### config.mk
export PLATFORM = ihp-sg13g2
export DESIGN_NAME = hue_pwm_array
export DESIGN_NICKNAME = d
export VERILOG_FILES = /design/src/rtl/hue_pkg.sv /design/src/rtl/pwm_channel.sv /design/src/rtl/hue_pwm_array.sv
export SDC_FILE = /design/constraint.sdc
export NUM_CORES = 1
export LEC_CHECK = 0
export BUFFER_PORTS_ARGS = -buffer_cell sg13g2_buf_2
export CORE_ASPECT_RATIO = 0.5
export CORE_UTILIZATION = 50
export CTS_CLUSTER_SIZE = 4
export DETAILED_ROUTE_END_ITERATION = 10
export PLACE_DENSITY = 0.63
export SLEW_MARGIN = 20
export SYNTH_ARGS = -nofsm -noshare
export SYNTH_HDL_FRONTEND = slang
export SYNTH_SLANG_ARGS = --single-unit
### constraint.sdc
create_clock -name clk -period 4.7 [get_ports clk]
set_input_delay 0.47 -clock clk [delete_from_list [all_inputs] [get_ports clk]]
set_output_delay 0.47 -clock clk [all_outputs]
set_load 0.02 [all_outputs]
### src/rtl/hue_pkg.sv
`default_nettype none
// +----------------------------------------------------------------------------+
// | Module      : hue_pkg                                                       |
// | Description : Shared types and helpers for the hue_pwm_array RGB driver:    |
// |               run modes, sector type, timing helpers and the hue-wheel to   |
// |               RGB component mapping.                                        |
// | Revision    : 1.0 - initial release                                         |
// +----------------------------------------------------------------------------+
package hue_pkg;

  // Widest colour resolution the shared mapping function handles.
  localparam int MAX_PWM_BITS = 12;
  localparam int MAX_HUE_W    = MAX_PWM_BITS + 3;

  typedef enum logic [1:0] {
    CYCLE   = 2'd0,
    HOLD    = 2'd1,
    BREATHE = 2'd2,
    OFF     = 2'd3
  } mode_e;

  typedef logic [2:0] sector_t;

  typedef struct packed {
    logic [MAX_PWM_BITS-1:0] r;
    logic [MAX_PWM_BITS-1:0] g;
    logic [MAX_PWM_BITS-1:0] b;
  } rgb_t;

  // Six sectors of 2^pwm_bits hue steps each.
  function automatic int hue_steps(input int pwm_bits);
    return 6 * (1 << pwm_bits);
  endfunction

  // Clocks per hue step, never below 1. The clock count per revolution is
  // formed by multiplying before dividing by 1000 so that sub-kHz clock rates
  // keep their precision; 64-bit maths avoids overflow at board clock rates.
  function automatic int step_div(input int clk_hz, input int cycle_ms,
                                  input int pwm_bits);
    longint clocks;
    longint div;
    clocks = (longint'(clk_hz) * longint'(cycle_ms)) / 64'sd1000;
    div    = clocks / longint'(hue_steps(pwm_bits));
    if (div < 64'sd1) begin
      div = 64'sd1;
    end
    return int'(div);
  endfunction

  // Hue position -> (R,G,B) components. Sector is the hue above the fraction
  // bits; within a sector one component ramps while the others sit at 0/MAXV.
  function automatic rgb_t hue_to_rgb(input logic [MAX_HUE_W-1:0] h,
                                      input int pwm_bits);
    logic [MAX_PWM_BITS-1:0] maxv;
    logic [MAX_PWM_BITS-1:0] f;
    sector_t                 s;
    rgb_t                    c;
    maxv = MAX_PWM_BITS'((1 << pwm_bits) - 1);
    f    = h[MAX_PWM_BITS-1:0] & maxv;
    s    = sector_t'(h >> pwm_bits);
    c    = '0;
    case (s)
      3'd0: begin c.r = maxv;     c.g = f;        c.b = '0;       end
      3'd1: begin c.r = maxv - f; c.g = maxv;     c.b = '0;       end
      3'd2: begin c.r = '0;       c.g = maxv;     c.b = f;        end
      3'd3: begin c.r = '0;       c.g = maxv - f; c.b = maxv;     end
      3'd4: begin c.r = f;        c.g = '0;       c.b = maxv;     end
      3'd5: begin c.r = maxv;     c.g = '0;       c.b = maxv - f; end
      default: c = '0;
    endcase
    return c;
  endfunction

endpackage
`default_nettype wire

### src/rtl/pwm_channel.sv
`default_nettype none
// +----------------------------------------------------------------------------+
// | Module      : pwm_channel                                                   |
// | Description : One PWM output. Duty is captured only when i_latch is high    |
// |               (period boundary) so every period shows a whole pulse.        |
// | Ports       : clk     - system clock                                        |
// |               rst_n   - asynchronous active-low reset                       |
// |               i_cnt   - shared free-running PWM counter                     |
// |               i_duty  - next duty value                                     |
// |               i_latch - capture i_duty on this clock                        |
// |               o_pwm   - registered PWM pin (inverted when ACTIVE_LOW)       |
// | Revision    : 1.0 - initial release                                         |
// +----------------------------------------------------------------------------+
module pwm_channel #(
  parameter int PWM_BITS   = 8,
  parameter bit ACTIVE_LOW = 1'b1
) (
  input  logic                clk,
  input  logic                rst_n,
  input  logic [PWM_BITS-1:0] i_cnt,
  input  logic [PWM_BITS-1:0] i_duty,
  input  logic                i_latch,
  output logic                o_pwm
);

  logic [PWM_BITS-1:0] r_duty;
  logic                r_on;

  always_ff @(posedge clk or negedge rst_n) begin
    if (!rst_n) begin
      r_duty <= '0;
      r_on   <= 1'b0;
    end else begin
      if (i_latch) begin
        r_duty <= i_duty;
      end
      r_on <= (i_cnt < r_duty);
    end
  end

  // Reset clears r_on, so the pin goes inactive immediately in either polarity.
  assign o_pwm = r_on ^ ACTIVE_LOW;

endmodule
`default_nettype wire

### src/rtl/hue_pwm_array.sv
`default_nettype none
// +----------------------------------------------------------------------------+
// | Module      : hue_pwm_array                                                 |
// | Description : Drives N_LEDS RGB LEDs around the hue wheel with evenly       |
// |               spaced phase offsets, PWM brightness and run modes            |
// |               (cycle / hold / breathe / off).                               |
// | Ports       : clk        - system clock                                     |
// |               SW         - asynchronous active-low reset (board switch)     |
// |               mode       - 0 cycle, 1 hold, 2 breathe, 3 off                |
// |               rgb_r/g/b  - PWM pins, one bit per LED                        |
// |               hue        - base hue of LED 0, 0..HUE_STEPS-1                |
// |               cycle_done - one-clock pulse when hue wraps to 0              |
// | Notes       : N_LEDS 1..8, PWM_BITS up to hue_pkg::MAX_PWM_BITS.            |
// | Revision    : 1.0 - initial release                                         |
// +----------------------------------------------------------------------------+
module hue_pwm_array
  import hue_pkg::*;
#(
  parameter int CLK_HZ     = 12000000,
  parameter int CYCLE_MS   = 1000,
  parameter int PWM_BITS   = 8,
  parameter int N_LEDS     = 1,
  parameter int ACTIVE_LOW = 1
) (
  input  logic                clk,
  input  logic                SW,
  input  logic [1:0]          mode,
  output logic [N_LEDS-1:0]   rgb_r,
  output logic [N_LEDS-1:0]   rgb_g,
  output logic [N_LEDS-1:0]   rgb_b,
  output logic [PWM_BITS+2:0] hue,
  output logic                cycle_done
);

  localparam int c_HUE_W       = PWM_BITS + 3;
  localparam int c_HUE_STEPS   = hue_steps(PWM_BITS);
  localparam int c_STEP_DIV    = step_div(CLK_HZ, CYCLE_MS, PWM_BITS);
  localparam int c_DIV_W       = (c_STEP_DIV > 1) ? $clog2(c_STEP_DIV) : 1;
  localparam int c_LED_SPACING = c_HUE_STEPS / N_LEDS;

  localparam logic [PWM_BITS-1:0] c_MAXV      = '1;
  localparam logic [c_HUE_W:0]    c_STEPS_EXT = (c_HUE_W + 1)'(c_HUE_STEPS);

  mode_e w_mode;
  assign w_mode = mode_e'(mode);

  // ---------------------------------------------------------------------------
  // Step divider: free-running in every mode.
  // ---------------------------------------------------------------------------
  logic [c_DIV_W-1:0] r_div;
  logic               w_tick;

  assign w_tick = (r_div == c_DIV_W'(c_STEP_DIV - 1));

  always_ff @(posedge clk or negedge SW) begin
    if (!SW) begin
      r_div <= '0;
    end else if (w_tick) begin
      r_div <= '0;
    end else begin
      r_div <= r_div + c_DIV_W'(1);
    end
  end

  // ---------------------------------------------------------------------------
  // Hue counter and wrap pulse (advances only in cycle mode).
  // ---------------------------------------------------------------------------
  logic [c_HUE_W-1:0] r_hue;
  logic               r_cycle_done;
  logic               w_hue_adv;
  logic               w_hue_last;

  assign w_hue_adv  = w_tick && (w_mode == CYCLE);
  assign w_hue_last = (r_hue == c_HUE_W'(c_HUE_STEPS - 1));

  always_ff @(posedge clk or negedge SW) begin
    if (!SW) begin
      r_hue        <= '0;
      r_cycle_done <= 1'b0;
    end else begin
      // Pulse lands on the same clock the registered hue becomes 0.
      r_cycle_done <= w_hue_adv && w_hue_last;
      if (w_hue_adv) begin
        r_hue <= w_hue_last ? '0 : r_hue + c_HUE_W'(1);
      end
    end
  end

  // ---------------------------------------------------------------------------
  // Breathe level: triangle 0..MAXV..0, stepping only while breathing so a
  // return to breathe mode resumes from where it stopped.
  // ---------------------------------------------------------------------------
  logic [PWM_BITS-1:0] r_lvl;
  logic                r_lvl_up;

  always_ff @(posedge clk or negedge SW) begin
    if (!SW) begin
      r_lvl    <= '0;
      r_lvl_up <= 1'b1;
    end else if (w_tick && (w_mode == BREATHE)) begin
      if (r_lvl_up) begin
        r_lvl <= r_lvl + PWM_BITS'(1);
        if (r_lvl == c_MAXV - PWM_BITS'(1)) begin
          r_lvl_up <= 1'b0;
        end
      end else begin
        r_lvl <= r_lvl - PWM_BITS'(1);
        if (r_lvl == PWM_BITS'(1)) begin
          r_lvl_up <= 1'b1;
        end
      end
    end
  end

  // ---------------------------------------------------------------------------
  // Shared PWM counter; duties are captured as it rolls over to 0, so mode and
  // hue changes only ever show up at a period boundary.
  // ---------------------------------------------------------------------------
  logic [PWM_BITS-1:0] r_cnt;
  logic                w_latch;

  assign w_latch = (r_cnt == c_MAXV);

  always_ff @(posedge clk or negedge SW) begin
    if (!SW) begin
      r_cnt <= '0;
    end else begin
      r_cnt <= r_cnt + PWM_BITS'(1);
    end
  end

  // ---------------------------------------------------------------------------
  // Per-LED colour and PWM channels.
  // ---------------------------------------------------------------------------
  for (genvar i = 0; i < N_LEDS; i++) begin : g_led
    localparam logic [c_HUE_W:0] c_OFFSET = (c_HUE_W + 1)'(i * c_LED_SPACING);

    logic [c_HUE_W:0]         w_sum;
    logic [c_HUE_W-1:0]       w_h;
    rgb_t                     w_col;
    logic [2:0][PWM_BITS-1:0] w_c;
    logic [2:0]               w_pin;

    // Both terms are below HUE_STEPS, so one conditional subtract wraps.
    assign w_sum = {1'b0, r_hue} + c_OFFSET;
    assign w_h   = (w_sum >= c_STEPS_EXT) ? c_HUE_W'(w_sum - c_STEPS_EXT)
                                          : c_HUE_W'(w_sum);
    assign w_col = hue_to_rgb(MAX_HUE_W'(w_h), PWM_BITS);
    assign w_c   = {PWM_BITS'(w_col.b), PWM_BITS'(w_col.g), PWM_BITS'(w_col.r)};

    // Index 0 = red, 1 = green, 2 = blue.
    for (genvar j = 0; j < 3; j++) begin : g_col
      logic [2*PWM_BITS-1:0] w_prod;
      logic [PWM_BITS-1:0]   w_duty;

      assign w_prod = {{PWM_BITS{1'b0}}, w_c[j]} * {{PWM_BITS{1'b0}}, r_lvl};

      always_comb begin
        w_duty = w_c[j];
        case (w_mode)
          BREATHE: w_duty = PWM_BITS'(w_prod >> PWM_BITS);
          OFF:     w_duty = '0;
          default: w_duty = w_c[j];
        endcase
      end

      pwm_channel #(
        .PWM_BITS   (PWM_BITS),
        .ACTIVE_LOW (ACTIVE_LOW != 0)
      ) u_pwm (
        .clk     (clk),
        .rst_n   (SW),
        .i_cnt   (r_cnt),
        .i_duty  (w_duty),
        .i_latch (w_latch),
        .o_pwm   (w_pin[j])
      );
    end

    assign rgb_r[i] = w_pin[0];
    assign rgb_g[i] = w_pin[1];
    assign rgb_b[i] = w_pin[2];
  end

  assign hue        = r_hue;
  assign cycle_done = r_cycle_done;

endmodule
`default_nettype wire

### ihp-sg13g2_excerpts/config.mk
# From ihp-sg13g2/config.mk (excerpt)
# The design's config.mk overrides what is set with ?=.
export DONT_USE_CELLS += \
sg13g2_lgcp_1 \
sg13g2_sighold \
sg13g2_slgcp_1 \
sg13g2_dfrbp_2
export IO_PLACER_V ?= Metal2
export IO_PLACER_H ?= Metal3
export MIN_ROUTING_LAYER    ?= Metal2
export MAX_ROUTING_LAYER    ?= Metal5
### ihp-sg13g2_excerpts/tech.lef
# From ihp-sg13g2/lef/sg13g2_tech.lef (excerpt)
LAYER Metal1
  TYPE ROUTING ;
  DIRECTION HORIZONTAL ;
  PITCH 0.42 ;
  WIDTH 0.16 ;
END Metal1
LAYER Metal2
  TYPE ROUTING ;
  DIRECTION VERTICAL ;
  PITCH 0.48 ;
  WIDTH 0.20 ;
END Metal2
LAYER Metal3
  TYPE ROUTING ;
  DIRECTION HORIZONTAL ;
  PITCH 0.42 ;
  WIDTH 0.20 ;
END Metal3
LAYER Metal4
  TYPE ROUTING ;
  DIRECTION VERTICAL ;
  PITCH 0.48 ;
  WIDTH 0.20 ;
END Metal4
LAYER Metal5
  TYPE ROUTING ;
  DIRECTION HORIZONTAL ;
  PITCH 0.42 ;
  WIDTH 0.20 ;
END Metal5
# From ihp-sg13g2/lef/sg13g2_stdcell.lef (excerpt)
SITE CoreSite
  CLASS CORE ;
  SIZE 0.48 BY 3.78 ;
END CoreSite
### ihp-sg13g2_excerpts/setRC.tcl
# From ihp-sg13g2/setRC.tcl (excerpt)
# Resistance in kohm and capacitance in pF, per um of wire. Final timing uses extracted values instead.
set_layer_rc -layer Metal2 -resistance 2.53519E-03 -capacitance 1.69121E-04
set_layer_rc -layer Metal3 -resistance 1.54329E-03 -capacitance 1.82832E-04
set_layer_rc -layer Metal4 -resistance 6.31424E-04 -capacitance 1.66454E-04
set_layer_rc -layer Metal5 -resistance 6.84051E-04 -capacitance 8.57431E-05
set_wire_rc -signal -resistance 2.07259E-03 -capacitance 1.73072E-04
set_wire_rc -clock -resistance 2.48603E-03 -capacitance 1.44812E-04
### ihp-sg13g2_excerpts/cells.lib
/* An excerpt, not the whole library; the values are those that the flow read. Cells: for some kinds
   of gate, the type with the most total area after synthesis of run 1. It also covers part of the
   worst setup path after synthesis of run 1. Delay tables are given for some arcs of that path, cut
   to the rows and columns near its slews and loads. Where several tables fit an arc's edges, the
   slowest sets its delay; tables that set no delay on this path are left out. Further tables are
   examples, with their first few index points only. Other cells, attributes and tables are omitted.
   */
/* ihp-sg13g2/lib/sg13g2_stdcell_typ_1p20V_25C.lib */
library (sg13g2_stdcell_typ_1p20V_25C) {
  delay_model : table_lookup;
  capacitive_load_unit (1,pf);
  leakage_power_unit : "1pW";
  time_unit : "1ns";
  voltage_unit : "1V";
  input_threshold_pct_fall : 50;
  input_threshold_pct_rise : 50;
  nom_temperature : 25;
  nom_voltage : 1.2;
  output_threshold_pct_fall : 50;
  output_threshold_pct_rise : 50;
  slew_lower_threshold_pct_fall : 20;
  slew_lower_threshold_pct_rise : 20;
  slew_upper_threshold_pct_fall : 80;
  slew_upper_threshold_pct_rise : 80;
  operating_conditions (sg13g2_stdcell_typ_1p20V_25C) {
    process : 1;
    temperature : 25;
    voltage : 1.2;
  }
  power_lut_template (POWER_7x7ds1) {
    variable_1 : input_transition_time;
    variable_2 : total_output_net_capacitance;
  }
  lu_table_template (TIMING_DELAY_7x7ds1) {
    variable_1 : input_net_transition;
    variable_2 : total_output_net_capacitance;
  }
  power_lut_template (passive_POWER_7x1ds1) {
    variable_1 : input_transition_time;
  }
  cell (sg13g2_a21o_1) {
    area : 12.7008;
    pin (X) {
      direction : "output";
      function : "((A1*A2)+B1)";
      max_capacitance : 0.3;
      timing () {
        related_pin : "A2";
        timing_sense : positive_unate;
        timing_type : combinational;
        when : "!B1";
        cell_fall (TIMING_DELAY_7x7ds1) {
          index_1 ("0.0186, 0.0966, 0.174");
          index_2 ("0.001, 0.0234");
          values ( \
            "0.100553, 0.165033", \
            "0.131804, 0.196942", \
            "0.153553, 0.220067" \
          );
        }
      }
    }
    pin (A1) {
      direction : "input";
      capacitance : 0.00271758;
    }
    pin (A2) {
      direction : "input";
      capacitance : 0.00280734;
    }
    pin (B1) {
      direction : "input";
      capacitance : 0.00263163;
    }
  }
  cell (sg13g2_dfrbpq_1) {
    area : 48.9888;
    cell_leakage_power : 510.516;
    pin (Q) {
      direction : "output";
      function : "IQ";
      max_capacitance : 0.3;
    }
    pin (CLK) {
      direction : "input";
      capacitance : 0.00276968;
      internal_power () {
        rise_power (passive_POWER_7x1ds1) {
          index_1 ("0.0186, 0.0966, 0.174");
          values ( \
            "0.0110468, 0.0106605, 0.0106869" \
          );
        }
      }
    }
    pin (D) {
      direction : "input";
      capacitance : 0.00141962;
    }
    pin (RESET_B) {
      direction : "input";
      capacitance : 0.00508666;
    }
    ff (IQ,IQN) {
      clear : "RESET_B'";
      clocked_on : "CLK";
      next_state : "D";
    }
  }
  cell (sg13g2_nand2_1) {
    area : 7.2576;
    cell_leakage_power : 81.2456;
    pin (Y) {
      direction : "output";
      function : "!(A*B)";
      max_capacitance : 0.3;
    }
    pin (A) {
      direction : "input";
      capacitance : 0.00288593;
    }
    pin (B) {
      direction : "input";
      capacitance : 0.00297812;
    }
  }
  cell (sg13g2_nand4_1) {
    area : 10.8864;
    pin (Y) {
      direction : "output";
      function : "!(A*B*C*D)";
      max_capacitance : 0.3;
      timing () {
        related_pin : "D";
        timing_sense : negative_unate;
        timing_type : combinational;
        cell_fall (TIMING_DELAY_7x7ds1) {
          index_1 ("0.0186, 0.0966");
          index_2 ("0.001, 0.0234, 0.039");
          values ( \
            "0.0829563, 0.26089, 0.383439", \
            "0.108794, 0.289985, 0.412895" \
          );
        }
      }
    }
    pin (A) {
      direction : "input";
      capacitance : 0.00287103;
    }
    pin (B) {
      direction : "input";
      capacitance : 0.00301034;
    }
    pin (C) {
      direction : "input";
      capacitance : 0.00302907;
    }
    pin (D) {
      direction : "input";
      capacitance : 0.00299934;
    }
  }
  cell (sg13g2_o21ai_1) {
    area : 9.072;
    pin (Y) {
      direction : "output";
      function : "!((A1+A2)*B1)";
      max_capacitance : 0.3;
      timing () {
        related_pin : "A2";
        timing_sense : negative_unate;
        timing_type : combinational;
        cell_rise (TIMING_DELAY_7x7ds1) {
          index_1 ("0.0186, 0.0966");
          index_2 ("0.001, 0.0234");
          values ( \
            "0.0584838, 0.216364", \
            "0.0878974, 0.251992" \
          );
        }
      }
    }
    pin (A1) {
      direction : "input";
      capacitance : 0.00337155;
    }
    pin (A2) {
      direction : "input";
      capacitance : 0.0033406;
    }
    pin (B1) {
      direction : "input";
      capacitance : 0.00320963;
    }
  }
  cell (sg13g2_or2_1) {
    area : 9.072;
    pin (X) {
      direction : "output";
      function : "(A+B)";
      max_capacitance : 0.3;
      timing () {
        related_pin : "B";
        timing_sense : positive_unate;
        timing_type : combinational;
        cell_rise (TIMING_DELAY_7x7ds1) {
          index_1 ("0.0966, 0.174");
          index_2 ("0.001, 0.0234");
          values ( \
            "0.0863646, 0.152687", \
            "0.107793, 0.174958" \
          );
        }
      }
    }
    pin (A) {
      direction : "input";
      capacitance : 0.00246875;
    }
    pin (B) {
      direction : "input";
      capacitance : 0.00229712;
    }
  }
  cell (sg13g2_xnor2_1) {
    area : 14.5152;
    cell_leakage_power : 194.767;
    pin (Y) {
      direction : "output";
      function : "!(A^B)";
      max_capacitance : 0.3;
      internal_power () {
        related_pin : "B";
        rise_power (POWER_7x7ds1) {
          index_1 ("0.0186, 0.0966, 0.174");
          index_2 ("0.001, 0.0234");
          values ( \
            "0.00795466, 0.0079216", \
            "0.00761747, 0.00777512", \
            "0.00762305, 0.00778906" \
          );
        }
      }
    }
    pin (A) {
      direction : "input";
      capacitance : 0.00562179;
    }
    pin (B) {
      direction : "input";
      capacitance : 0.00508831;
    }
  }
}
==> Word level (Yosys, flattened, before mapping) <==
Cells that the tools add are included.
{ "totals": {"rom_bits": 0, "latch_bits": 0, "word_cells": 57, "mem_count": 0, "mem_bits_rw": 0, "reg_bits": 69} }
{ "classes": {"reduce_logical": 5, "n_eq_ne": 12, "mux": 11, "bitwise_logic": 3, "add_sub_neg": 7, "div_mod_pow": 0, "n_mul": 3, "n_shift": 0, "magnitude_cmp": 4} }
{ "ops": {"columns": ["op", "count"], "rows": [
  ["$pmux 32 s6", 1],
  ["$mul 8x8->16", 3],
  ["$pmux 8 s2", 3],
  ["$lt 8x8->1", 3],
  ["$mux 11", 2],
  ["$add 8x1->8 const B", 2],
  ["$eq 8x8->1 const B", 2],
  ["$add 13x1->13 const B", 1],
  ["$eq 13x13->1 const B", 1],
  ["$mux 13", 1],
  ["$add 11x1->11 const B", 1],
  ["$eq 11x11->1 const B", 1],
  ["$ge 11x11->1 const B", 1],
  ["$sub 11x11->11 const B", 1],
  ["$sub 8x8->9 const A", 1],
  ["$eq 8x1->1 const B", 1],
  ["$mux 8", 1],
  ["$sub 8x1->8 const B", 1],
  ["$eq 3x2->1 const B", 2],
  ["$eq 3x3->1 const B", 2],
  ["$eq 2x2->1 const B", 2],
  ["$eq 3x1->1 const B", 1],
  ["$logic_and 1x1->1", 3],
  ["$logic_not 3->1", 1],
  ["3 further kinds", 7]
]} }

==> Longest topological paths before layout <==
Gate-level depths: netlist of run 1.
{ "depth": {"ltp_word": 6, "depth_mapped": 30} }

==> Modules after synthesis <==
A second synthesis of run 1 with hierarchy kept.
{ "hier_totals": {"hier_cells": 1814, "hier_area_um2": 20996.7} }
{ "modules_own_cells": {"columns": ["module", "area_per_inst_um2", "instances", "cells_per_inst"], "rows": [
  ["hue_pwm_array", 18476.6, 1, 1682],
  ["pwm_channel", 840.0, 3, 44]
]} }

==> Worst setup path after synthesis of run 1 <==
Ideal clock, no wire load.
{ "synth_path": {"path_kind": "register to register", "startpoint": "register r_hue[9], in the netlist hue[9]", "endpoint": "register g_led[0].g_col[0].u_pwm.r_duty[5]", "period_less_slack_ps": 3497, "n_path_buf": 5, "path_stages_with_launch": 28, "setup_time_ps": 128, "setup_slack_ps": 1203, "arrival_time_ps": 3369, "path_cell_list": "dfrbpq_1 buf_16 nand2b_2 buf_8 a221oi_1 buf_2 buf_8 nand4_1 a21o_1 a221oi_1 or2_1 o21ai_1 a221oi_1 xnor2_1 o21ai_1 buf_4 nor3_2 a21oi_2 nor2_2 o21ai_1 a221oi_1 nor3_2 o21ai_1 a21oi_1 nor4_2 xor2_1 a22oi_1 o21ai_1"} }
{ "synth_via": {"elab_chain_len": 6, "elab_cells_between_ends": 13, "classes_between": "add/sub (2); mul (1); order compare (1); eq/ne (5); mux (3); reduce/logical (1)"} }
{ "synth_lines": {"columns": ["item", "line", "text"], "rows": [
  ["start: declaration", "hue_pwm_array.sv:68", "logic [c_HUE_W-1:0] r_hue;"],
  ["start signal: assignment", "hue_pwm_array.sv:84", "r_hue <= w_hue_last ? '0 : r_hue + c_HUE_W'(1);"],
  ["$ge 11x11->1 / $sub 11x11->11 (equally long branches)", "hue_pwm_array.sv:146", "assign w_h = (w_sum >= c_STEPS_EXT) ? c_HUE_W'(w_sum - c_STEPS_EXT)"],
  ["$mux 11 *", "hue_pwm_array.sv:146", null],
  ["$sub 8x8->9 (tied with other cells)", null, null],
  ["$pmux 32 s6 *", "hue_pkg.sv:62", "case (s)"],
  ["$mul 8x8->16", "hue_pwm_array.sv:156", "assign w_prod = {{PWM_BITS{1'b0}}, w_c[j]} * {{PWM_BITS{1'b0}}, r_lvl};"],
  ["$pmux 8 s2 *", "hue_pwm_array.sv:160", "case (w_mode)"],
  ["end signal: assignment", "pwm_channel.sv:35", "r_duty <= i_duty;"],
  ["end: declaration", "pwm_channel.sv:26", "logic [PWM_BITS-1:0] r_duty;"]
]} }
Every way passes the cells marked *; elsewhere a longest branch is shown, timed or not.
A chain may end at the register's enable or synchronous reset.

==> Worst setup path in the final report of run 1 <==
Same ends and word-level chain as after synthesis.

==> Cells and area after synthesis of run 1, for the excerpt's cell types <==
{ "synth_cells_by_type": {"columns": ["cell", "count", "area_um2"], "rows": [
  ["dfrbpq_1", 69, 3380.2],
  ["xnor2_1", 195, 2830.5],
  ["nand2_1", 260, 1887.0],
  ["o21ai_1", 196, 1778.1],
  ["a21o_1", 31, 393.7],
  ["or2_1", 38, 344.7],
  ["nand4_1", 23, 250.4],
  ["other types (28)", 1021, 9647.4],
  ["all cells", 1833, 20512.0]
]} }

==> Worst setup path after synthesis of run 1, arc by arc <==
Ideal clock, no wire load.
{ "synth_launch": {"path_kind": "register to register", "launch_clk_at_ns": 0.0000} }
{ "synth_arcs": {"columns": ["cell", "arc", "edges", "in_slew_ns", "fanout", "load_cap_pF", "arc_delay_ns"], "rows": [
  ["dfrbpq_1", "CLK to Q", "rise to fall", 0.0000, 2, 0.0368, 0.2297],
  ["buf_16", "A to X", "fall to fall", 0.1184, 9, 0.0249, 0.1115],
  ["nand2b_2", "A_N to Y", "fall to fall", 0.0244, 1, 0.0084, 0.1039],
  ["buf_8", "A to X", "fall to fall", 0.0411, 10, 0.0354, 0.0860],
  ["a221oi_1", "A1 to Y", "fall to rise", 0.0295, 1, 0.0027, 0.1256],
  ["buf_2", "A to X", "rise to rise", 0.1035, 2, 0.0119, 0.1126],
  ["buf_8", "A to X", "rise to rise", 0.0393, 10, 0.0307, 0.0776],
  ["nand4_1", "D to Y", "rise to fall", 0.0296, 3, 0.0112, 0.1676],
  ["a21o_1", "A2 to X", "fall to fall", 0.1609, 3, 0.0087, 0.1727],
  ["a221oi_1", "B1 to Y", "fall to rise", 0.0457, 2, 0.0059, 0.1486],
  ["or2_1", "B to X", "rise to rise", 0.1450, 1, 0.0035, 0.1073],
  ["o21ai_1", "A2 to Y", "rise to fall", 0.0298, 1, 0.0029, 0.0510],
  ["[... 4 more ...]", null, null, null, null, null, null],
  ["nor3_2", "A to Y", "fall to rise", 0.0276, 6, 0.0241, 0.1762],
  ["a21oi_2", "A1 to Y", "rise to fall", 0.1868, 2, 0.0087, 0.1053],
  ["nor2_2", "B to Y", "fall to rise", 0.0725, 4, 0.0144, 0.0915],
  ["o21ai_1", "A1 to Y", "rise to fall", 0.0838, 3, 0.0089, 0.1047],
  ["a221oi_1", "A2 to Y", "fall to rise", 0.0762, 2, 0.0086, 0.2095],
  ["nor3_2", "A to Y", "rise to fall", 0.1776, 5, 0.0170, 0.1068],
  ["o21ai_1", "A1 to Y", "fall to rise", 0.0714, 1, 0.0031, 0.1010],
  ["a21oi_1", "A2 to Y", "rise to fall", 0.0823, 1, 0.0054, 0.0870],
  ["nor4_2", "D to Y", "fall to rise", 0.0595, 1, 0.0052, 0.1006],
  ["xor2_1", "B to X", "rise to rise", 0.1092, 1, 0.0032, 0.1223],
  ["a22oi_1", "B1 to Y", "rise to fall", 0.0599, 1, 0.0032, 0.0625],
  ["o21ai_1", "A2 to Y", "fall to rise", 0.0515, 1, 0.0014, 0.0738]
]} }
{ "synth_path_end": {"arrival_time_ns": 3.3686, "required_time_ns": 4.5717, "setup_slack_ns": 1.2030} }

==> results.yml, run 1 <==
detailed_routing:
  dr_wl_metal4_mm: 1.94
  ant_nets: 0
  vias: 11800
  routedWlPerCell_um: 26.0
  routed_via_density: 6.53
  wl_mm: 46.9
  drcViolationCount: 0
  drt-initial-drc-count: 762
  dr.pass1.iters: 5
  wl_metal3_mm: 23.1
  drt-metal2-wl_mm: 21.8
timing:
  min_period_ns: 4.33
  tightest_slew_ns: 0.489
  drv_fanout: 1
  drv_slew: 0
  finalClockSkew_ns: 0.00994
  min_period_over_period: 0.921
  slew-limit-headroom: 0.805
  hold_violations: 0
  clock.fmax_mhz: 231
  finalSetupViolCount: 0
cells_and_area:
  area_growth_pct: 0.894
  n_antenna_cell: 0
  stdcell_area_mm2: 0.0207
  drive_above_1_share: 0.0316
  final_nets: 1798
  final_util: 0.517
  nFillCells: 2516
setup_path:
  worstSetupPathType: "flop to flop"
  required_ns: 4.78
  worst-path-max-fanout: 8
  cp_data_arrival_time_ns: 4.41
  worstSetupEndpointType: "flop"
  worstSetupStartpointType: "flop"
floorplan:
  pin_count: 19
  nWellTaps: 0
  die_y_um: 178
  rows: 37
  die_w_um: 321
  start_util: 0.513
  fp.coreArea_mm2: 0.0400
  die_area_mm2: 0.0573
global_routing:
  first_global_vias: 11300
  grt_max_degree: 17
  grt_remaining_overflow: 0
  grt_use_total: 0.107
  antenna_found_initial: 0
  grt_pass1_wl_mm: 73.1
job:
  cap_violations: 0
yosys:
  yosys_warnings: 1
  avgSynthCellArea_um2: 11.2
  netlist_instances: 1833
  ys_ff_latch: 69
  seq_area_frac_synth: 0.165
  synth_nets: 1837
  synthesis.area_mm2: 0.0205
  synth.distinct_cells: 35
power_and_ir_drop:
  switching_share: 0.296
  pwr-share-clk: 0.350
  vdd_drop_max_mv: 3.74
  seq_power_share: 0.345
  power.density_mw_per_mm2: 107
  power.internal_uw: 1550
  p_leak_uw: 1.28
  p_switching_uw: 654
  p_comb_frac: 0.305
clock_network:
  numCtsBuffers: 17
  clkSlewWorstSetupHoldPaths_ns: 0.03
  htree_num_levels: 4
  clock_latency_ns: 0.22
  cts_tree: "built"
  cts_buffer_depth: 2
  clock-sinks: 69
  ctsRootBufferMaster: "buf_16"
placed_design:
  dp_hpwl_mm: 37.5
  place_area_mm2: 0.0197
  gp_congestion: 0.521
  io_buffer_count: 18
status:
  status: "finished with violations"
  violations: "fanout limit"
min_path:
  holdCritPathClass: "flop to flop"
[sequential cells by signal, summed over array words and instances (netlist names)]
name	flops
cycle_done	1
g_led.g_col.u_pwm.r_duty	24
g_led.g_col.u_pwm.r_on	3
hue	11
r_cnt	8
r_div	13
r_lvl	8
r_lvl_up	1
[final timing paths]
check	slack (ns)	end	startpoint	cells past startpoint
setup / recovery	0.37	g_led[0].g_col[0].u_pwm.r_duty[5]$_DFFE_PN0P_	hue[9]$_DFFE_PN0P_	24
hold / removal	0.26	r_div[0]$_DFF_PN0_	r_div[0]$_DFF_PN0_	1
setup reg to reg	0.37	g_led[0].g_col[0].u_pwm.r_duty[5]$_DFFE_PN0P_	hue[9]$_DFFE_PN0P_	24
hold reg to reg	0.26	r_div[0]$_DFF_PN0_	r_div[0]$_DFF_PN0_	1
max in group asynchronous	3.18	r_div[7]$_DFF_PN0_	SW	5
min in group asynchronous	0.56	hue[8]$_DFFE_PN0P_	SW	1
[critical path, stage by stage (launching register included)]
cell      delay [ns]
dfrbpq_1        0.19
buf_1           0.17
nand2b_2        0.18
buf_1           0.19
mux2_1          0.24
nor2_1          0.17
nand2_1         0.11
xor2_1          0.24
xor2_1          0.33
o21ai_1         0.13
a221oi_1        0.25
xnor2_1         0.17
o21ai_1         0.22
nor4_1          0.10
nor4_1          0.18
nand4_1         0.18
a21oi_1         0.14
a221oi_1        0.08
nor3_2          0.22
nand2_1         0.11
a21o_1          0.14
nor4_2          0.13
xor2_1          0.13
a22oi_1         0.07
o21ai_1         0.10
[logic make-up (layout without fill, tap and decap cells)]
group                  Yosys count  in the layout  synth area share
XOR/XNOR                       265            265             0.188
AND/OR/NAND/NOR                818            818             0.338
buffers and inverters          264            234             0.101
multiplexers                    10             10           0.00982
AO/OA/AOI/OAI                  407            407             0.198
flip-flops                      69             69             0.165
[metal layers]
metal,vias to the layer above,track usage,part of all wire
Metal1,6034,-,-
Metal2,5337,0.239,0.46
Metal3,393,0.194,0.49
Metal4,11,0.00122,0.041
Metal5,-,0,0.0019
[cells in the mapped netlist]
cell        n  area, um2
nor4_2      3       65.3
a21oi_1   103        934
buf_16      1       45.4
nand2b_2    1       14.5
nand3b_1    8        102
and3_1     17        216
o21ai_1   196       1780
buf_4       9        131
and4_1      5       72.6
xnor2_1   195       2830
nand2b_1   52        472
and2_1     47        426
inv_1      72        392
a221oi_1   32        464
a21oi_2     3       43.5
nor4_1     22        240
nor2_1    182       1320
nand2_1   260       1890
mux2_1      9        163
mux4_1      1       38.1
nor3_2      6       98.0
or2_1      38        345
buf_1     148       1070
or3_1       7       88.9
nor3_1     54        490
nor2_2      1       10.9
buf_8       9        212
nor2b_1    40        363
nand4_1    23        250
xor2_1     70       1020
a21o_1     31        394
nand3_1    52        472
dfrbpq_1   69       3380
buf_2      25        227
a22oi_1    42        456
[placed cells by master, fill, tap and decap left out, drive strengths merged]
cell / n
buf: 151
nor3: 60
or2: 38
and3: 17
nand4: 23
mux2: 9
nand2: 260
inv: 83
nor4: 25
a221oi: 32
a22oi: 42
xnor2: 195
nand3: 52
nor2b: 40
or3: 7
o21ai: 196
a21oi: 106
dfrbpq: 69
nand3b: 8
nor2: 183
and2: 47
and4: 5
xor2: 70
nand2b: 53
mux4: 1
a21o: 31
[stage by stage]
step / power (uW) / TNS (ns) / setup slack [ns] / hold slack, ns / std cells
finish: 2210 / 0 / 0.371 / 0.265 / 1803
global placement: 1410 / 0 / 0.555 / 0.255 / 1763
floorplan: 1320 / 0 / 1.20 / 0.246 / 1833
detailed placement: 1430 / 0 / 0.328 / 0.259 / 1763
CTS: 2210 / 0 / 0.312 / 0.271 / 1791
global route: 2310 / -0.00633 / -0.00633 / 0.294 / 1803
[layout make-up]
cell class                      instances  area, um2  share of cell area
Timing Repair Buffer                  134       1020              0.0493
Sequential cell                        69       3380               0.163
Clock buffer                           17        771              0.0373
Inverter                               72        392              0.0189
Multi-Input combinational cell       1500      15100               0.728
Clock inverter                         11       59.9             0.00289
[power groups by stage]
| stage | registers, uW | logic, uW | clock network, uW |
|---|---|---|---|
| after CTS | 761 | 667 | 784 |
| after floorplan | 763 | 560 | 0 |
| after global placement | 767 | 646 | 0 |
| after global routing | 761 | 739 | 811 |
| final | 761 | 674 | 771 |
| after detailed placement | 767 | 664 | 0 |
[timing repair]
item                                    4_1_cts  5_1_grt
endpoints found under the setup margin        0        5
hold buffers                                  0        0
setup buffers                                 0       12
gates resized for setup                       0        3
hold endpoints to repair                      0        0
Power figures use the tool's default switching activity.
==> inputs of run 2 (changes only) <==
--- a/config.mk
+++ b/config.mk
@@ -6,7 +6,8 @@
 export NUM_CORES = 1
 export LEC_CHECK = 0
 export BUFFER_PORTS_ARGS = -buffer_cell sg13g2_buf_2
-export CORE_ASPECT_RATIO = 0.5
+export CAP_MARGIN = 20
+export CORE_ASPECT_RATIO = 0.7
 export CORE_UTILIZATION = 50
 export CTS_CLUSTER_SIZE = 4
 export DETAILED_ROUTE_END_ITERATION = 10
==> results.yml, run 2 (same netlist as run 1, synthesis figures left out) <==
status:
  status: "finished with violations"
  violations: "fanout limit"
detailed_routing:
  routed_via_density: 6.47
  wl_mm: 45.1
  drcViolationCount: 0
  vias: 11700
  routedWlPerCell_um: 25.0
  dr.pass1.iters: 5
  ant_nets: 0
  drt-initial-drc-count: 557
timing:
  tightest_slew_ns: 0.845
  whs_ns: 0.267
  drv_fanout: 1
  layout_setup_ws_ns: 0.508
  clock.fmax_mhz: 239
  finalSetupViolCount: 0
  slew-limit-headroom: 0.663
  drv_slew: 0
  tns_ns: 0
  hold_violations: 0
  min_period_over_period: 0.892
  rsz0062_at_grt: "false"
  min_period_ns: 4.19
  finalClockSkew_ns: 0.0129
setup_path:
  reg2reg_to: "g_led[0].g_col[2].u_pwm.r_duty[6]$_DFFE_PN0P_"
  crit_top_cell: "o21ai_1"
  cpLargestDelayFamily: "compound AO/OA/AOI/OAI gates"
  rrSetupSlack_ns: 0.51
  slowest_stage: "a221oi_1"
  worstSetupPathType: "flop to flop"
  worst-path-max-fanout: 8
  cp-endpoint: "g_led[0].g_col[2].u_pwm.r_duty[6]$_DFFE_PN0P_"
  crit_start: "hue[9]$_DFFE_PN0P_"
  worstSetupEndpointType: "flop"
  worst_path_largest_cell_delay_ns: 0.27
  r2r_start: "hue[9]$_DFFE_PN0P_"
  required_ns: 4.88
  timing.critical_path.buf_inv: 4
  cp_data_arrival_time_ns: 4.37
  critical_path_depth: 25
  worstSetupStartpointType: "flop"
  rr_worst_depth: 25
job:
  cap_violations: 0
floorplan:
  start_util: 0.511
  die_y_um: 204
  nWellTaps: 0
  die_w_um: 277
  die_area_mm2: 0.0567
  rows: 44
  fp.coreArea_mm2: 0.0402
  pin_count: 19
power_and_ir_drop:
  pwr-share-clk: 0.339
  switching_share: 0.295
  p_comb_frac: 0.313
  vdd_drop_max_mv: 4.26
  power.internal_uw: 1540
  p_leak_uw: 1.29
  p_switching_uw: 645
  seq_power_share: 0.348
  power.density_mw_per_mm2: 106
cells_and_area:
  final_nets: 1798
  top_register: "g_led.g_col.u_pwm.r_duty"
  area_growth_pct: 0.752
  n_antenna_cell: 0
  drive_above_1_share: 0.0305
  stdcell_count: 1803
  final_common_cell: "nand2_1"
  layout_common_cells: "nand2_1 (260), o21ai_1 (196), xnor2_1 (195), nor2_1 (182), buf_1 (114)"
  largest_reg_flops: 24
global_routing:
  grt_remaining_overflow: 0
  grt_pass1_wl_mm: 71.4
  first_global_vias: 11600
  antenna_found_initial: 0
  grt_max_degree: 17
  grt_use_total: 0.105
clock_network:
  cts_tree: "built"
  clock-sinks: 69
  ctsRootBufferMaster: "buf_8"
  htree_num_levels: 4
  cts_buffer_depth: 2
  clkSlewWorstSetupHoldPaths_ns: 0.03
  numCtsBuffers: 17
  clock_latency_ns: 0.30
min_path:
  hp-start: "r_div[1]$_DFF_PN0_"
  holdCritPathClass: "flop to flop"
  whs_path_depth: 1
placed_design:
  gp_congestion: 0.526
  placedCellCount: 1767
  dp_hpwl_mm: 37.2
  io_buffer_count: 18
  dp_slack_ns: 0.316
==> run 2: changes by cell type in the layout (fill, tap and decap cells not counted) <==
| cell | change |
|---|---|
| buf_1 | +3 |
| buf_16 | -1 |
| buf_2 | -2 |
| buf_4 | -1 |
| buf_8 | +1 |
| nor2b_1 | -1 |
| nor2b_2 | +1 |
==> run 2: worst register-to-register path, stage delays in order, from the launching register on <==
cell	delay (ns)
dfrbpq_1	0.24
nor2b_2	0.22
buf_1	0.20
buf_1	0.19
a22oi_1	0.24
buf_1	0.23
nand2b_1	0.17
o21ai_1	0.15
and2_1	0.20
xnor2_1	0.19
xnor2_1	0.17
o21ai_1	0.10
a221oi_1	0.27
a21o_1	0.23
nor2b_1	0.06
o21ai_1	0.09
a221oi_1	0.14
o21ai_1	0.13
buf_2	0.12
o21ai_1	0.12
nand2_1	0.11
a21oi_1	0.05
nor3_1	0.18
nor2_1	0.07
xnor2_1	0.11
o21ai_1	0.08
==> run 2: final cells by class <==
type / count / area [um2]
inverter: 72 / 392
timing repair buffer: 134 / 1010
multi-input combinational: 1500 / 15100
fill: 2512 / 19500
clock inverter: 11 / 59.9
clock buffer: 17 / 749
sequential: 69 / 3380
==> run 2: what timing repair did <==
action                                  in CTS  in global routing
endpoints found under the setup margin       0                  5
gates resized for setup                      0                  4
setup buffers                                0                  8
hold buffers                                 0                  0
==> run 2: metal layers <==
layer / track usage / vias to the layer above / part of all wire / wire, um
Metal1: - / 6040 / - / -
Metal2: 0.218 / 5352 / 0.45 / 20100
Metal5: 0 / - / 0.00018 / 8
Metal4: 0.000383 / 4 / 0.028 / 1280
Metal3: 0.200 / 267 / 0.52 / 23600
==> run 2: how the worst min path moves through the flow <==
stage,endpoint,slack [ns]
3_5_place_dp,r_div[1]$_DFF_PN0_,0.26
5_1_grt,r_div[1]$_DFF_PN0_,0.28
6_report,r_div[1]$_DFF_PN0_,0.27
2_1_floorplan,r_div[0]$_DFF_PN0_,0.25
4_1_cts,r_div[1]$_DFF_PN0_,0.27
3_3_place_gp,r_div[1]$_DFF_PN0_,0.26
==> run 2: metrics by stage <==
stage | instance area [um2] | utilization | total power (uW)
3_3_place_gp | 19800 | 0.492 | 1430
5_1_grt | 20700 | 0.515 | 2290
3_5_place_dp | 19800 | 0.492 | 1440
2_1_floorplan | 20500 | - | 1320
6_report | 20700 | 0.515 | 2190
4_1_cts | 20600 | 0.513 | 2190
==> run 2: power by group through the flow <==
| stage | Combinational (uW) | Clock [uW] | Sequential, uW |
|---|---|---|---|
| detailed placement | 678 | 0 | 766 |
| floorplan | 560 | 0 | 763 |
| finish | 685 | 741 | 760 |
| global placement | 668 | 0 | 766 |
| global route | 762 | 772 | 760 |
| CTS | 683 | 750 | 760 |
==> inputs of run 3 (changes only) <==
--- a/config.mk
+++ b/config.mk
@@ -5,13 +5,16 @@
 export SDC_FILE = /design/constraint.sdc
 export NUM_CORES = 1
 export LEC_CHECK = 0
+export ABC_AREA = 1
 export BUFFER_PORTS_ARGS = -buffer_cell sg13g2_buf_2
 export CAP_MARGIN = 20
 export CORE_ASPECT_RATIO = 0.7
+export CORE_MARGIN = 25
 export CORE_UTILIZATION = 50
 export CTS_CLUSTER_SIZE = 4
 export DETAILED_ROUTE_END_ITERATION = 10
-export PLACE_DENSITY = 0.63
+export PLACE_DENSITY = 0.64
+export REMOVE_ABC_BUFFERS = 1
 export SLEW_MARGIN = 20
 export SYNTH_ARGS = -nofsm -noshare
 export SYNTH_HDL_FRONTEND = slang
==> results.yml, run 3 <==
status:
  status: "finished with violations"
  violations: "fanout limit"
timing:
  clock.fmax_mhz: 274
  slew-limit-headroom: 0.791
  layout_setup_ws_ns: 1.05
  rsz0062_at_grt: "false"
  min_period_over_period: 0.776
  hold_violations: 0
  tns_ns: 0
  min_period_ns: 3.65
  drv_fanout: 1
  tightest_slew_ns: 0.524
  finalClockSkew_ns: 0.0101
  whs_ns: 0.280
  drv_slew: 0
  finalSetupViolCount: 0
power_and_ir_drop:
  p_switching_uw: 360
  vdd_drop_max_mv: 3.78
  power.internal_uw: 1370
  seq_power_share: 0.448
  power.density_mw_per_mm2: 89.8
  switching_share: 0.207
  p_leak_uw: 1.17
  p_total_uw: 1730
  p_comb_frac: 0.125
  pwr-share-clk: 0.427
setup_path:
  cp_data_arrival_time_ns: 3.82
  cpLargestDelayFamily: "simple AND/OR/NAND/NOR gates"
  timing.critical_path.buf_inv: 3
  required_ns: 4.87
  slowest_stage: "nand2_1"
  crit_top_cell: "nand2_2"
  worstSetupEndpointType: "flop"
  r2r_start: "hue[10]$_DFFE_PN0P_"
  rr_worst_depth: 26
  worstSetupStartpointType: "flop"
  rrSetupSlack_ns: 1.05
  worst-path-max-fanout: 8
  worstSetupPathType: "flop to flop"
  reg2reg_to: "g_led[0].g_col[1].u_pwm.r_duty[7]$_DFFE_PN0P_"
  worst_path_largest_cell_delay_ns: 0.32
yosys:
  netlist_top_cells_area: "dfrbpq_1 (18%), nand2_1 (13%), xnor2_1 (9.6%)"
  ys_ff_latch: 69
  synth_flop_cell: "dfrbpq_1"
  synthesis.area_mm2: 0.0190
  synth_top_area_share: 0.178
  avgSynthCellArea_um2: 10.8
  yosys_warnings: 1
  seq_area_frac_synth: 0.178
  synth.most_common_cell: "nand2_1"
  yosysTopAreaCell: "dfrbpq_1"
  netlist_instances: 1753
  synthTopCellsByCount: "nand2_1 (330), nor2_1 (208), inv_1 (185), nand3_1 (162), xnor2_1 (126)"
  synth.distinct_cells: 34
global_routing:
  grt_use_total: 0.0848
  antenna_found_initial: 0
  grt_remaining_overflow: 0
  first_global_vias: 10800
  grt_max_degree: 17
  grt_pass1_wl_mm: 62.6
floorplan:
  die_area_mm2: 0.0604
  rows: 42
  die_y_um: 213
  start_util: 0.516
  pin_count: 19
  die_w_um: 283
  nWellTaps: 0
  fp.coreArea_mm2: 0.0369
clock_network:
  cts_tree: "built"
  numCtsBuffers: 17
  htree_num_levels: 4
  clock-sinks: 69
  cts_buffer_depth: 2
  cts_hold_buffers: 0
  clock_latency_ns: 0.29
  clkSlewWorstSetupHoldPaths_ns: 0.03
  cts_resized: 0
  post-cts-setup-buffers: 0
  ctsRootBufferMaster: "buf_8"
detailed_routing:
  dr.pass1.iters: 5
  routed_via_density: 5.95
  drt-initial-drc-count: 410
  vias: 10500
  drcViolationCount: 0
  routedWlPerCell_um: 21.9
  ant_nets: 0
  wl_mm: 38.9
cells_and_area:
  area_growth_pct: 1.57
  nFillCells: 2311
  multi_input_area_mm2: 0.0134
  final_common_cell: "nand2_1"
  final_util: 0.524
  top_register: "g_led.g_col.u_pwm.r_duty"
  layout_common_cells: "nand2_1 (330), nor2_1 (208), inv_1 (196), nand3_1 (162), xnor2_1 (126)"
  largest_reg_flops: 24
  n_antenna_cell: 0
  seqCellArea_mm2: 0.00338
  drive_above_1_share: 0.0926
  final_nets: 1766
min_path:
  hold_end: "r_cnt[1]$_DFF_PN0_"
  whs_path_depth: 1
  hp-start: "r_cnt[0]$_DFF_PN0_"
  holdCritPathClass: "flop to flop"
placed_design:
  dp_slack_ns: 1.08
  dp_hpwl_mm: 32.8
  gp_congestion: 0.495
  io_buffer_count: 18
job:
  cap_violations: 0
==> run 3: cells by family (layout without fill, tap and decap cells) <==
| group | after synthesis | in the layout | synth area share |
|---|---|---|---|
| flip-flops | 69 | 69 | 0.178 |
| AND/OR/NAND/NOR | 943 | 943 | 0.413 |
| buffers and inverters | 285 | 303 | 0.117 |
| AO/OA/AOI/OAI | 235 | 235 | 0.123 |
| XOR/XNOR | 221 | 221 | 0.169 |
==> run 3: worst max-delay path by stage <==
| stage | cells past startpoint | end | startpoint | slack (ns) |
|---|---|---|---|---|
| finish | 26 | g_led[0].g_col[1].u_pwm.r_duty[7]$_DFFE_PN0P_ | hue[10]$_DFFE_PN0P_ | 1.05 |
| global route | 31 | g_led[0].g_col[1].u_pwm.r_duty[5]$_DFFE_PN0P_ | hue[10]$_DFFE_PN0P_ | 0.66 |
| CTS | 31 | g_led[0].g_col[1].u_pwm.r_duty[5]$_DFFE_PN0P_ | hue[9]$_DFFE_PN0P_ | 1.06 |
| detailed placement | 31 | g_led[0].g_col[1].u_pwm.r_duty[5]$_DFFE_PN0P_ | hue[9]$_DFFE_PN0P_ | 1.08 |
| global placement | 30 | g_led[0].g_col[1].u_pwm.r_duty[7]$_DFFE_PN0P_ | hue[10]$_DFFE_PN0P_ | 1.18 |
| floorplan | 23 | g_led[0].g_col[1].u_pwm.r_duty[7]$_DFFE_PN0P_ | hue[9]$_DFFE_PN0P_ | 1.45 |
==> run 3: stage by stage <==
stage	cells	instance area, um2
floorplan	1668	17900
global placement	1743	18500
detailed placement	1743	18500
CTS	1771	19300
global route	1771	19300
finish	1771	19300
==> run 3: worst reg2reg max path: stages, from the launching register on <==
cell	delay [ns]
dfrbpq_1	0.29
xnor2_1	0.17
buf_1	0.17
a21oi_1	0.23
buf_1	0.23
nand2_1	0.32
nand2_2	0.11
nand2_2	0.08
a21oi_1	0.15
inv_1	0.07
xnor2_1	0.13
a21oi_1	0.13
xnor2_1	0.14
xnor2_1	0.14
xnor2_1	0.14
xor2_1	0.16
xor2_1	0.19
nand2_2	0.10
nand2_2	0.05
nand2_2	0.06
nand2_2	0.04
nand3_1	0.13
nand2_2	0.06
nand3_1	0.11
nand2_2	0.05
nand2_2	0.05
a21oi_2	0.05
==> run 3: area by class of cell <==
cell class | count | area share
Clock inverter | 11 | 0.00310
Timing Repair Buffer | 75 | 0.0299
Clock buffer | 17 | 0.0388
Multi-Input combinational cell | 1399 | 0.694
Inverter | 200 | 0.0591
Sequential cell | 69 | 0.175
==> run 3: power by group through the flow <==
stage	registers [uW]	logic [uW]	clock network (uW)
6_report	778	217	740
5_1_grt	778	247	772
4_1_cts	778	217	745
3_5_place_dp	784	216	0
3_3_place_gp	784	212	0
2_1_floorplan	786	167	0
==> run 3: layer usage <==
metal	part of all wire	up-vias	track usage	wire length [um]
Metal1	-	5619	-	-
Metal2	0.44	4711	0.169	17300
Metal3	0.53	189	0.167	20500
Metal4	0.022	12	0.000573	850
Metal5	0.0066	-	0.00181	255
